==> src/rtl/pipe_ctrl_pkg.sv <==
// ----------------------------------------------------------------------------
// pipe_ctrl_pkg : shared types and constants for the RV32I pipeline controller
// Rev 1.0
// ----------------------------------------------------------------------------
`default_nettype none

package pipe_ctrl_pkg;

  typedef enum logic [1:0] {
    RUN      = 2'd0,
    MEM_WAIT = 2'd1,
    HALT     = 2'd2
  } state_e;

  localparam logic [4:0]  REG_ZERO  = 5'd0;
  localparam logic [31:0] NOP_INSTR = 32'h0000_0013;  // addi x0, x0, 0

endpackage

`default_nettype wire

==> src/rtl/hazard_sat_counter.sv <==
// ----------------------------------------------------------------------------
// hazard_sat_counter : event counter that holds at all-ones instead of wrapping
// Rev 1.0
// ----------------------------------------------------------------------------
`default_nettype none

module hazard_sat_counter #(
  parameter int CNT_W = 32
) (
  input  logic             clk_I,
  input  logic             reset_I,
  input  logic             inc_I,
  output logic [CNT_W-1:0] count_O
);

  localparam logic [CNT_W-1:0] ONE = CNT_W'(1);

  logic [CNT_W-1:0] count_q;

  always_ff @(posedge clk_I or negedge reset_I) begin
    if (!reset_I) begin
      count_q <= '0;
    end else if (inc_I && (count_q != '1)) begin
      count_q <= count_q + ONE;
    end
  end

  assign count_O = count_q;

endmodule

`default_nettype wire

==> src/rtl/pipeline_hazard_ctrl.sv <==
// ----------------------------------------------------------------------------
// pipeline_hazard_ctrl : stall/flush control, memory-wait watchdog, perf counters
// Rev 1.0
// ----------------------------------------------------------------------------
`default_nettype none

module pipeline_hazard_ctrl
  import pipe_ctrl_pkg::*;
#(
  parameter int MEM_TIMEOUT = 16,
  parameter int CNT_W       = 32
) (
  input  logic             clk_I,
  input  logic             reset_I,
  input  logic [4:0]       idRs1Addr_I,
  input  logic [4:0]       idRs2Addr_I,
  input  logic             idUsesRs1_I,
  input  logic             idUsesRs2_I,
  input  logic [4:0]       exRdAddr_I,
  input  logic             exMemRead_I,
  input  logic             exBranchTaken_I,
  input  logic             memReq_I,
  input  logic             memReady_I,
  output logic             pcEnable_O,
  output logic             ifIdEnable_O,
  output logic             ifIdFlush_O,
  output logic             idExEnable_O,
  output logic             idExFlush_O,
  output logic             exMemEnable_O,
  output logic             memWbEnable_O,
  output logic             halted_O,
  output logic [CNT_W-1:0] stallCycles_O,
  output logic [CNT_W-1:0] flushCount_O
);

  localparam logic [7:0] WAIT_LIMIT = 8'(MEM_TIMEOUT - 1);

  state_e     state_q, state_d;
  logic [7:0] waitCnt_q, waitCnt_d;
  logic       memWait;
  logic       loadUse;
  logic       stallInc;
  logic       flushInc;

  assign memWait = memReq_I & ~memReady_I;

  assign loadUse = exMemRead_I & (exRdAddr_I != REG_ZERO) &
                   ((idUsesRs1_I & (idRs1Addr_I == exRdAddr_I)) |
                    (idUsesRs2_I & (idRs2Addr_I == exRdAddr_I)));

  always_ff @(posedge clk_I or negedge reset_I) begin
    if (!reset_I) begin
      state_q   <= RUN;
      waitCnt_q <= 8'd0;
    end else begin
      state_q   <= state_d;
      waitCnt_q <= waitCnt_d;
    end
  end

  always_comb begin
    state_d       = state_q;
    waitCnt_d     = waitCnt_q;
    pcEnable_O    = 1'b1;
    ifIdEnable_O  = 1'b1;
    ifIdFlush_O   = 1'b0;
    idExEnable_O  = 1'b1;
    idExFlush_O   = 1'b0;
    exMemEnable_O = 1'b1;
    memWbEnable_O = 1'b1;
    stallInc      = 1'b0;
    flushInc      = 1'b0;

    case (state_q)
      RUN, MEM_WAIT: begin
        if (memWait) begin
          // Whole pipeline holds, so any branch/load-use reappears on release.
          pcEnable_O    = 1'b0;
          ifIdEnable_O  = 1'b0;
          idExEnable_O  = 1'b0;
          exMemEnable_O = 1'b0;
          memWbEnable_O = 1'b0;
          stallInc      = 1'b1;
          if (state_q == RUN) begin
            state_d   = MEM_WAIT;
            waitCnt_d = 8'd1;
          end else if (waitCnt_q == WAIT_LIMIT) begin
            state_d = HALT;
          end else begin
            waitCnt_d = waitCnt_q + 8'd1;
          end
        end else begin
          state_d   = RUN;
          waitCnt_d = 8'd0;
          if (exBranchTaken_I) begin
            ifIdFlush_O = 1'b1;
            idExFlush_O = 1'b1;
            flushInc    = 1'b1;
          end else if (loadUse) begin
            pcEnable_O   = 1'b0;
            ifIdEnable_O = 1'b0;
            idExFlush_O  = 1'b1;
            stallInc     = 1'b1;
          end
        end
      end

      HALT: begin
        pcEnable_O    = 1'b0;
        ifIdEnable_O  = 1'b0;
        idExEnable_O  = 1'b0;
        exMemEnable_O = 1'b0;
        memWbEnable_O = 1'b0;
      end

      default: begin
        pcEnable_O    = 1'b0;
        ifIdEnable_O  = 1'b0;
        idExEnable_O  = 1'b0;
        exMemEnable_O = 1'b0;
        memWbEnable_O = 1'b0;
        state_d       = RUN;
        waitCnt_d     = 8'd0;
      end
    endcase
  end

  assign halted_O = (state_q == HALT);

  hazard_sat_counter #(.CNT_W(CNT_W)) u_stall_cnt (
    .clk_I   (clk_I),
    .reset_I (reset_I),
    .inc_I   (stallInc),
    .count_O (stallCycles_O)
  );

  hazard_sat_counter #(.CNT_W(CNT_W)) u_flush_cnt (
    .clk_I   (clk_I),
    .reset_I (reset_I),
    .inc_I   (flushInc),
    .count_O (flushCount_O)
  );

endmodule

`default_nettype wire

==> config.mk <==
export PLATFORM = ihp-sg13g2
export DESIGN_NAME = pipeline_hazard_ctrl
export DESIGN_NICKNAME = d
export VERILOG_FILES = /design/src/rtl/pipe_ctrl_pkg.sv /design/src/rtl/hazard_sat_counter.sv /design/src/rtl/pipeline_hazard_ctrl.sv
export SDC_FILE = /design/constraint.sdc
export NUM_CORES = 1
export LEC_CHECK = 0
export BUFFER_PORTS_ARGS = -buffer_cell sg13g2_buf_2
export CAP_MARGIN = 20
export CORE_MARGIN = 20
export CORE_UTILIZATION = 33
export DETAILED_ROUTE_END_ITERATION = 12
export SKIP_LAST_GASP = 1
export SLEW_MARGIN = 40
export SYNTH_ARGS = -nofsm -noshare
export SYNTH_HDL_FRONTEND = slang
export SYNTH_SLANG_ARGS = --single-unit
==> constraint.sdc <==
create_clock -name clk_I -period 2.8 [get_ports clk_I]
set_clock_uncertainty 0.2 [all_clocks]
set_input_delay 0.42 -clock clk_I [delete_from_list [all_inputs] [get_ports clk_I]]
set_output_delay 0.42 -clock clk_I [all_outputs]
set_load 0.005 [all_outputs]
==> flow_summary.toml, run 1 <==
[routing]
wl_metal2_microns = 7030
drt_wl_total_microns = 12700
via_count = 2895
firstDrtPassIters = 4
route.metal3.wl_microns = 5540
drc = 0
metal4WireLength_microns = 99
final_antenna_net_count = 0
viasPerCell = 5.98
wl_per_cell_microns = 26.2
first_iter_violations = 154

[floorplanning]
fp.dieH_microns = 182
rows = 36
ios = 95
core_area_sq_mm = 0.0193
die-area_sq_mm = 0.0333
initial_utilization_pct = 34.6
n_tap_cell = 0
die_width_microns = 182

[power]
power_frac_clock_pct = 45.4
pwr-share-seq_pct = 53.0
p_comb_share_pct = 1.6
switchingPower_uw = 383
finalPower_uw = 2680
p_int_uw = 2300
ir_worst_vdd_v = 0.0130
switching_share_pct = 14.3
power_density_mw_per_mm2 = 322
leakagePower_uw = 0.743

[setup_path]
r2r_cells = 7
timing.rr.start = "u_stall_cnt.count_O[4]"
path_delay_family = "simple AND/OR/NAND/NOR gates"
endpoint_kind = "register"
critPathRequiredTime_ps = 2770
crit_path_max_fanout = 8
reg2reg_slack_ps = 830
cp_data_arrival_time_ps = 1940
crit_chain = "and4_2 -> and4_1 -> nand4_1 -> o21ai_1 -> buf_1 -> nand4_1 -> xnor2_1"
cp_num_buf_inv = 1
critPathKind = "register to register"
crit_slowest_cell = "o21ai_1"
slowest_delay_ps = 370
crit_path_start_kind = "register"
crit_top_cell = "nand4_1"
r2r_end = "u_stall_cnt.count_O[19]"

[cells_and_area]
nets = 503
drive_gt1_share_pct = 23.6
syn2layout_area_growth_pct = 24.2
fin_util_pct = 43.0
fillers = 1157
antennaDiodeCount = 0

[placement]
portBuffers = 94
routabilityCongestion = 0.534
place_ws_ps = 615
hpwl_microns = 9990

[hold_path]
worstHoldEndpoint = "u_flush_cnt.count_O[17]"
holdPathStages = 1
hold_start = "u_flush_cnt.count_O[17]"
hold_class = "register to register"

[logic_synthesis]
avgSynthCellArea_sq_um = 18.5
syn_inst = 361
syn_area_sq_mm = 0.00669
yosys.cell_types.count = 29
syn_nets = 384
ys_seq_area_share_pct = 54.2
ys_ff_latch = 74
ys_warn_count = 1

[sta]
rsz0062_at_grt = "no"
fin_setup_tns_ps = 0
setup_violations = 0
fmaxAchievable_mhz = 508
final_max_slew_viol_count = 0
drv_fanout = 1
worst_slack_ps = 832
maxSlewHeadroom_pct = 82.4
period_share_pct = 70.3
timing.final.hold_violations = 0
tightest_slew_ps = 442
finalCriticalPeriod_ps = 1970

[clock_network]
cts_sinks = 74
cts_tree = "done"
h-tree-depth = 4
ctsHoldBuffers = 0
cts_resized = 0
clockBufferDepth = 2
clk_pin_slew_ps = 30
cts_setup_buffers = 0
clk_latency_ps = 290
cts_buffers = 17
cts_root_buffer = "buf_8"

[global_route]
grt_pass1_vias = 3078
grt_usage_pct = 5.35
grt_pass1_wl_microns = 20300
grt_max_degree = 17
overflow = 0
antenna_found_initial = 0

[status]
violations = "max-fanout violations"
status = "complete, but fails checks"

[run]
maxCapViolCount = 0
## state kept, by name, summed over array words and instances, names as in the netlist
register	count
waitCnt_q	8
u_flush_cnt.count_O	32
state_q	2
u_stall_cnt.count_O	32
## metal layers
| metal | global-route usage [%] | up-vias | part of all wire (%) |
|---|---|---|---|
| Metal1 | - | 1545 | - |
| Metal2 | 13.4 | 1324 | 55 |
| Metal3 | 8.50 | 26 | 44 |
| Metal4 | 0.0404 | 0 | 0.78 |
| Metal5 | 0 | - | 0 |
## area by class of cell
type                            instances  area, sq um  share of cell area (%)
Timing Repair Buffer                  112          983                    11.8
Sequential cell                        74         3630                    43.6
Clock inverter                          6         32.7                   0.393
Clock buffer                           17          749                    9.02
Multi-Input combinational cell        256         2820                    33.9
Inverter                               19          103                    1.24
## power groups by stage
stage,combinational (uW),clock [uW],sequential (uW)
final,42.1,1220,1420
after global routing,47.2,1290,1420
after CTS,42.8,1240,1420
after detailed placement,42.7,0,1430
after global placement,41.7,0,1430
after floorplan,10.8,0,1430
## stage by stage
| step | cells | hold WS [ps] | cell area [sq um] |
|---|---|---|---|
| floorplan | 361 | 60.4 | 6690 |
| global placement | 461 | 74.7 | 7530 |
| detailed placement | 461 | 79.5 | 7530 |
| CTS | 484 | 88.7 | 8310 |
| global route | 484 | 100 | 8310 |
| finish | 484 | 88.1 | 8310 |
## placed cells by master (no fill, tap or decap), types with 21 or more instances in the layout
master    count
and2_1       21
nand4_1      27
buf_2        94
inv_1        25
nand2_1      25
xor2_1       23
nor2_1       21
xnor2_1      42
nand3_1      26
dfrbpq_1     74
## worst max path at each step
stage | from | end | slack (ps) | depth (start not counted)
2_1_floorplan | idRs2Addr_I[4] | u_stall_cnt.count_O[15] | 1060 | 8
3_3_place_gp | exRdAddr_I[2] | u_stall_cnt.count_O[1] | 660 | 9
3_5_place_dp | exRdAddr_I[2] | u_stall_cnt.count_O[1] | 620 | 9
4_1_cts | u_stall_cnt.count_O[0] | u_stall_cnt.count_O[22] | 820 | 7
5_1_grt | u_stall_cnt.count_O[0] | u_stall_cnt.count_O[19] | 630 | 7
6_report | u_stall_cnt.count_O[4] | u_stall_cnt.count_O[19] | 830 | 7
## synthesized netlist by cell type
library cell / number / area share [%]
dfrbpq_1: 74 / 54
xnor2_1: 42 / 9.1
nand4_1: 27 / 4.4
nand3_1: 26 / 3.5
nand2_1: 25 / 2.7
xor2_1: 23 / 5.0
and2_1: 21 / 2.8
nor2_1: 21 / 2.3
inv_1: 19 / 1.5
a21oi_1: 12 / 1.6
and4_1: 9 / 2.0
o21ai_1: 9 / 1.2
nor3_1: 7 / 0.95
mux2_1: 6 / 1.6
and3_1: 4 / 0.76
buf_1: 4 / 0.43
nor4_1: 4 / 0.65
or2_1: 4 / 0.54
a22oi_1: 3 / 0.49
buf_2: 3 / 0.41
buf_4: 3 / 0.65
nand2b_1: 3 / 0.41
nor2b_1: 3 / 0.41
and4_2: 2 / 0.49
buf_8: 2 / 0.71
or3_1: 2 / 0.38
a21o_1: 1 / 0.19
a221oi_1: 1 / 0.22
nor4_2: 1 / 0.33
## worst reg2reg max path: stages (launching register included)
cell      delay (ps)
dfrbpq_1         220
and4_2           230
and4_1           210
nand4_1          130
o21ai_1          370
buf_1            220
nand4_1          150
xnor2_1          110
## kinds of logic after synthesis
kind of cell / count (synthesis) / synth area share, %
AO/OA/AOI/OAI: 26 / 3.74
XOR/XNOR: 65 / 14.1
buffers and inverters: 31 / 3.74
flip-flops: 74 / 54.2
multiplexers: 6 / 1.63
AND/OR/NAND/NOR: 159 / 22.6
Power figures use the tool's default switching activity.
==> run 2: changes to the inputs <==
==> constraint.sdc (replaced) <==
create_clock -name clk_I -period 1.85 [get_ports clk_I]
set_clock_uncertainty 0.2 [all_clocks]
set_input_delay 0.2775 -clock clk_I [delete_from_list [all_inputs] [get_ports clk_I]]
set_output_delay 0.2775 -clock clk_I [all_outputs]
set_load 0.005 [all_outputs]
==> flow_summary.toml, run 2 (same netlist as run 1, synthesis figures left out) <==
[status]
status = "complete, but fails checks"
violations = "max-fanout violations"

[cells_and_area]
final_cell_mix = "98 x buf_2, 74 x dfrbpq_1, 42 x xnor2_1, 27 x nand4_1, 26 x nand3_1"
nets = 512
fillers = 1159
antennaDiodeCount = 0
final_common_cell = "buf_2"
syn2layout_area_growth_pct = 26.0
drive_gt1_share_pct = 24.7
final_area_sq_mm = 0.00843

[floorplanning]
fp.dieH_microns = 182
die_width_microns = 182
n_tap_cell = 0
initial_utilization_pct = 34.6
core_area_sq_mm = 0.0193
ios = 95
rows = 36
die-area_sq_mm = 0.0333

[power]
leakagePower_uw = 0.733
pwr-share-seq_pct = 53.1
power_frac_clock_pct = 45.3
switchingPower_uw = 569
power_density_mw_per_mm2 = 480
p_int_uw = 3480
ir_worst_vdd_v = 0.00675
switching_share_pct = 14.1
p_comb_share_pct = 1.6
finalPower_uw = 4050

[sta]
maxSlewHeadroom_pct = 87.5
period_share_pct = 93.6
rsz0062_at_grt = "no"
final_max_slew_viol_count = 0
timing.final.hold_violations = 0
fin_setup_tns_ps = 0
drv_fanout = 1
worst_slack_ps = 119
setup_violations = 0
hold_ws_ps = 53.0
fmaxAchievable_mhz = 578
finalCriticalPeriod_ps = 1730
tightest_slew_ps = 312

[setup_path]
crit_path_start_kind = "register"
endpoint_kind = "register"
critPathKind = "register to register"
cp_data_arrival_time_ps = 1700
crit_path_max_fanout = 8
critPathRequiredTime_ps = 1820

[clock_network]
cts_root_buffer = "buf_8"
clk_pin_slew_ps = 30
cts_buffers = 17
clk_latency_ps = 290
h-tree-depth = 4
ctsHoldBuffers = 0
cts_tree = "done"
cts_sinks = 74
cts_resized = 0
clockBufferDepth = 2

[routing]
wl_metal2_microns = 7130
first_iter_violations = 140
firstDrtPassIters = 4
drt_wl_total_microns = 12800
wl_per_cell_microns = 25.9
drc = 0
metal4WireLength_microns = 147
route.metal3.wl_microns = 5500
via_count = 2843
viasPerCell = 5.77
final_antenna_net_count = 0

[global_route]
grt_max_degree = 17
grt_usage_pct = 5.34
grt_pass1_vias = 3105
overflow = 0
grt_pass1_wl_microns = 20500
antenna_found_initial = 0

[placement]
hpwl_microns = 10200
place_ws_ps = 39.1
routabilityCongestion = 0.535
dpl_cell_area_sq_mm = 0.00764
portBuffers = 94

[hold_path]
hold_class = "input pin to register"

[run]
maxCapViolCount = 0
[run 2: metrics by stage]
stage	instances	utilization, %
floorplan	361	-
global placement	469	39.5
detailed placement	469	39.5
CTS	492	43.6
global route	493	43.6
finish	493	43.6
[run 2: final timing paths]
path	from	end	slack [ps]	cells after the start
setup / recovery	u_stall_cnt.count_O[4]	u_stall_cnt.count_O[23]	120	8
hold / removal	memReady_I	state_q[0]	50	4
setup reg to reg	u_stall_cnt.count_O[4]	u_stall_cnt.count_O[23]	120	8
hold reg to reg	u_stall_cnt.count_O[12]	u_stall_cnt.count_O[12]	80	1
max in group asynchronous	reset_I	u_flush_cnt.count_O[2]	980	3
min in group asynchronous	reset_I	u_stall_cnt.count_O[21]	60	1
[run 2: critical path, stage by stage (launching register included)]
cell and delay, ps:
dfrbpq_1 210, and4_2 220, and4_1 190, nand4_1 110, o21ai_1 180, buf_8 130
buf_2 110, nand4_1 140, xnor2_1 120
[run 2: layout make-up]
cell class | count | area, sq um | share of cell area [%]
multi-input cells | 256 | 2820 | 33.4
flip-flops and latches | 74 | 3630 | 43.0
inverters | 19 | 103 | 1.23
clock inverters | 6 | 32.7 | 0.387
clock buffers | 17 | 749 | 8.89
repair buffers | 121 | 1100 | 13.1
[run 2: power groups by stage]
| stage | clock (uW) | combinational, uW | sequential (uW) |
|---|---|---|---|
| after floorplan | 0 | 16.3 | 2170 |
| after global placement | 0 | 64.3 | 2170 |
| after detailed placement | 0 | 66.4 | 2170 |
| after CTS | 1870 | 66.4 | 2150 |
| after global routing | 1930 | 73.2 | 2150 |
| final | 1830 | 66.0 | 2150 |
[run 2: per-layer routing]
metal / part of all wire (%) / global-route usage (%)
Metal2: 56 / 13.5
Metal3: 43 / 8.38
Metal4: 1.2 / 0.0674
Metal5: 0 / 0
[run 2: repair_timing]
item | CTS | global route
hold endpoints to repair | 0 | 0
endpoints found under the setup margin | 0 | 4
setup buffers | 0 | 1
==> run 3: changes to the inputs <==
--- a/config.mk
+++ b/config.mk
@@ -8,8 +8,9 @@
 export BUFFER_PORTS_ARGS = -buffer_cell sg13g2_buf_2
 export CAP_MARGIN = 20
 export CORE_MARGIN = 20
-export CORE_UTILIZATION = 33
+export CORE_UTILIZATION = 54
 export DETAILED_ROUTE_END_ITERATION = 12
+export PLACE_DENSITY = 0.81
 export SKIP_LAST_GASP = 1
 export SLEW_MARGIN = 40
 export SYNTH_ARGS = -nofsm -noshare
==> flow_summary.toml, run 3 (same netlist as run 1, synthesis figures left out) <==
[floorplanning]
rows = 28
core_area_sq_mm = 0.0117
die-area_sq_mm = 0.0229
n_tap_cell = 0
initial_utilization_pct = 57.0
fp.dieH_microns = 151
die_width_microns = 151
ios = 95

[run]
maxCapViolCount = 0

[cells_and_area]
antennaDiodeCount = 0
multi_input_area_sq_mm = 0.00282
drive_gt1_share_pct = 24.6
nets = 514
final_area_sq_mm = 0.00810
final_cell_mix = "99 x buf_2, 74 x dfrbpq_1, 42 x xnor2_1, 27 x nand4_1, 26 x nand3_1"
final_common_cell = "buf_2"
syn2layout_area_growth_pct = 21.0
fin_cells = 495
register_area_sq_mm = 0.00363
fillers = 541

[setup_path]
critPathKind = "register to register"
slowest_delay_ps = 230
cp-startpoint = "u_stall_cnt.count_O[4]"
crit_slowest_cell = "and4_2"
timing.rr.start = "u_stall_cnt.count_O[4]"
reg2reg_slack_ps = 110
crit_chain = "and4_2 -> and4_1 -> nand4_1 -> o21ai_1 -> buf_2 -> buf_8 -> nand4_1 -> xnor2_1"
crit_path_max_fanout = 8
critPathRequiredTime_ps = 1850
endpoint_kind = "register"
crit_path_start_kind = "register"
crit_top_cell = "nand4_1"
cp_data_arrival_time_ps = 1740

[placement]
routabilityCongestion = 0.540
hpwl_microns = 9910
dpl.cell_count = 469
dpl_cell_area_sq_mm = 0.00763
portBuffers = 94
place_ws_ps = -24.5

[routing]
via_count = 2914
firstDrtPassIters = 4
wl_per_cell_microns = 25.1
viasPerCell = 5.89
drc = 0
drt_wl_total_microns = 12400
first_iter_violations = 141
final_antenna_net_count = 0

[sta]
tightest_slew_ps = 329
setup_violations = 0
worst_slack_ps = 108
period_share_pct = 94.2
drv_fanout = 1
fmaxAchievable_mhz = 574
fin_setup_tns_ps = 0
timing.final.hold_violations = 0
hold_ws_ps = 53.7
rsz0062_at_grt = "no"
finalCriticalPeriod_ps = 1740
maxSlewHeadroom_pct = 86.9
final_max_slew_viol_count = 0

[power]
leakagePower_uw = 0.283
power_frac_clock_pct = 32.6
p_int_uw = 2830
switching_share_pct = 13.6
ir_worst_vdd_v = 0.00399
power_density_mw_per_mm2 = 405
p_comb_share_pct = 2.1
pwr-share-seq_pct = 65.4
switchingPower_uw = 448

[global_route]
grt_pass1_vias = 3118
overflow = 0
antenna_found_initial = 0
grt_usage_pct = 7.58
grt_pass1_wl_microns = 20000
grt_max_degree = 17

[clock_network]
cts_resized = 0
cts_buffers = 17
clk_pin_slew_ps = 30
clockBufferDepth = 2
cts_root_buffer = "buf_4"
cts_tree = "done"
h-tree-depth = 4
clk_latency_ps = 320
cts_sinks = 74

[status]
status = "complete, but fails checks"
violations = "max-fanout violations"

[hold_path]
hold_start = "memReq_I"
hold_class = "input pin to register"
run 3: layout make-up:
type / count / area share (%)
clock buffers: 17 / 4.84
clock inverters: 6 / 0.403
inverters: 19 / 1.28
flip-flops and latches: 74 / 44.8
multi-input cells: 256 / 34.8
repair buffers: 123 / 14.0
run 3: critical path: cells and delay by family, from the launching register on:
| family | cells | cell delay (ps) |
|---|---|---|
| AOI/OAI and AO/OA | 1 | 120 |
| xor gates and xnor gates | 1 | 130 |
| buffers and inverters | 2 | 220 |
| DFF | 1 | 220 |
| and+or+nand+nor | 4 | 730 |
run 3: power by group through the flow:
stage	Sequential (uW)	Combinational (uW)	Clock, uW
after global routing	2140	74.1	1160
after CTS	2150	68.2	1090
final	2150	67.6	1070
after floorplan	2170	16.3	0
after detailed placement	2170	65.3	0
after global placement	2170	62.7	0
run 3: layer usage:
metal | vias up | wire length (microns) | GRT usage [%]
Metal1 | 1568 | - | -
Metal2 | 1279 | 7080 | 20.3
Metal3 | 67 | 5040 | 11.1
Metal4 | 0 | 310 | 0
Metal5 | - | 0 | 0
run 3: per-stage QoR:
step | util [%] | total power [uW]
after CTS | 69.0 | 3310
after floorplan | - | 2180
after global routing | 69.0 | 3370
after global placement | 65.0 | 2230
after detailed placement | 65.0 | 2230
final | 69.0 | 3280
run 3: path summary, 6_finish.rpt:
| path | to | cells after the start |
|---|---|---|
| setup / recovery | u_stall_cnt.count_O[23] | 8 |
| hold / removal | state_q[0] | 4 |
| setup reg to reg | u_stall_cnt.count_O[23] | 8 |
| hold reg to reg | state_q[0] | 1 |
| max in group asynchronous | u_stall_cnt.count_O[7] | 4 |
| min in group asynchronous | u_stall_cnt.count_O[24] | 2 |
run 3: what timing repair did:
action	4_1_cts	5_1_grt
hold buffers	2	0
setup buffers	1	0
hold endpoints to repair	5	0
endpoints found under the setup margin	1	0
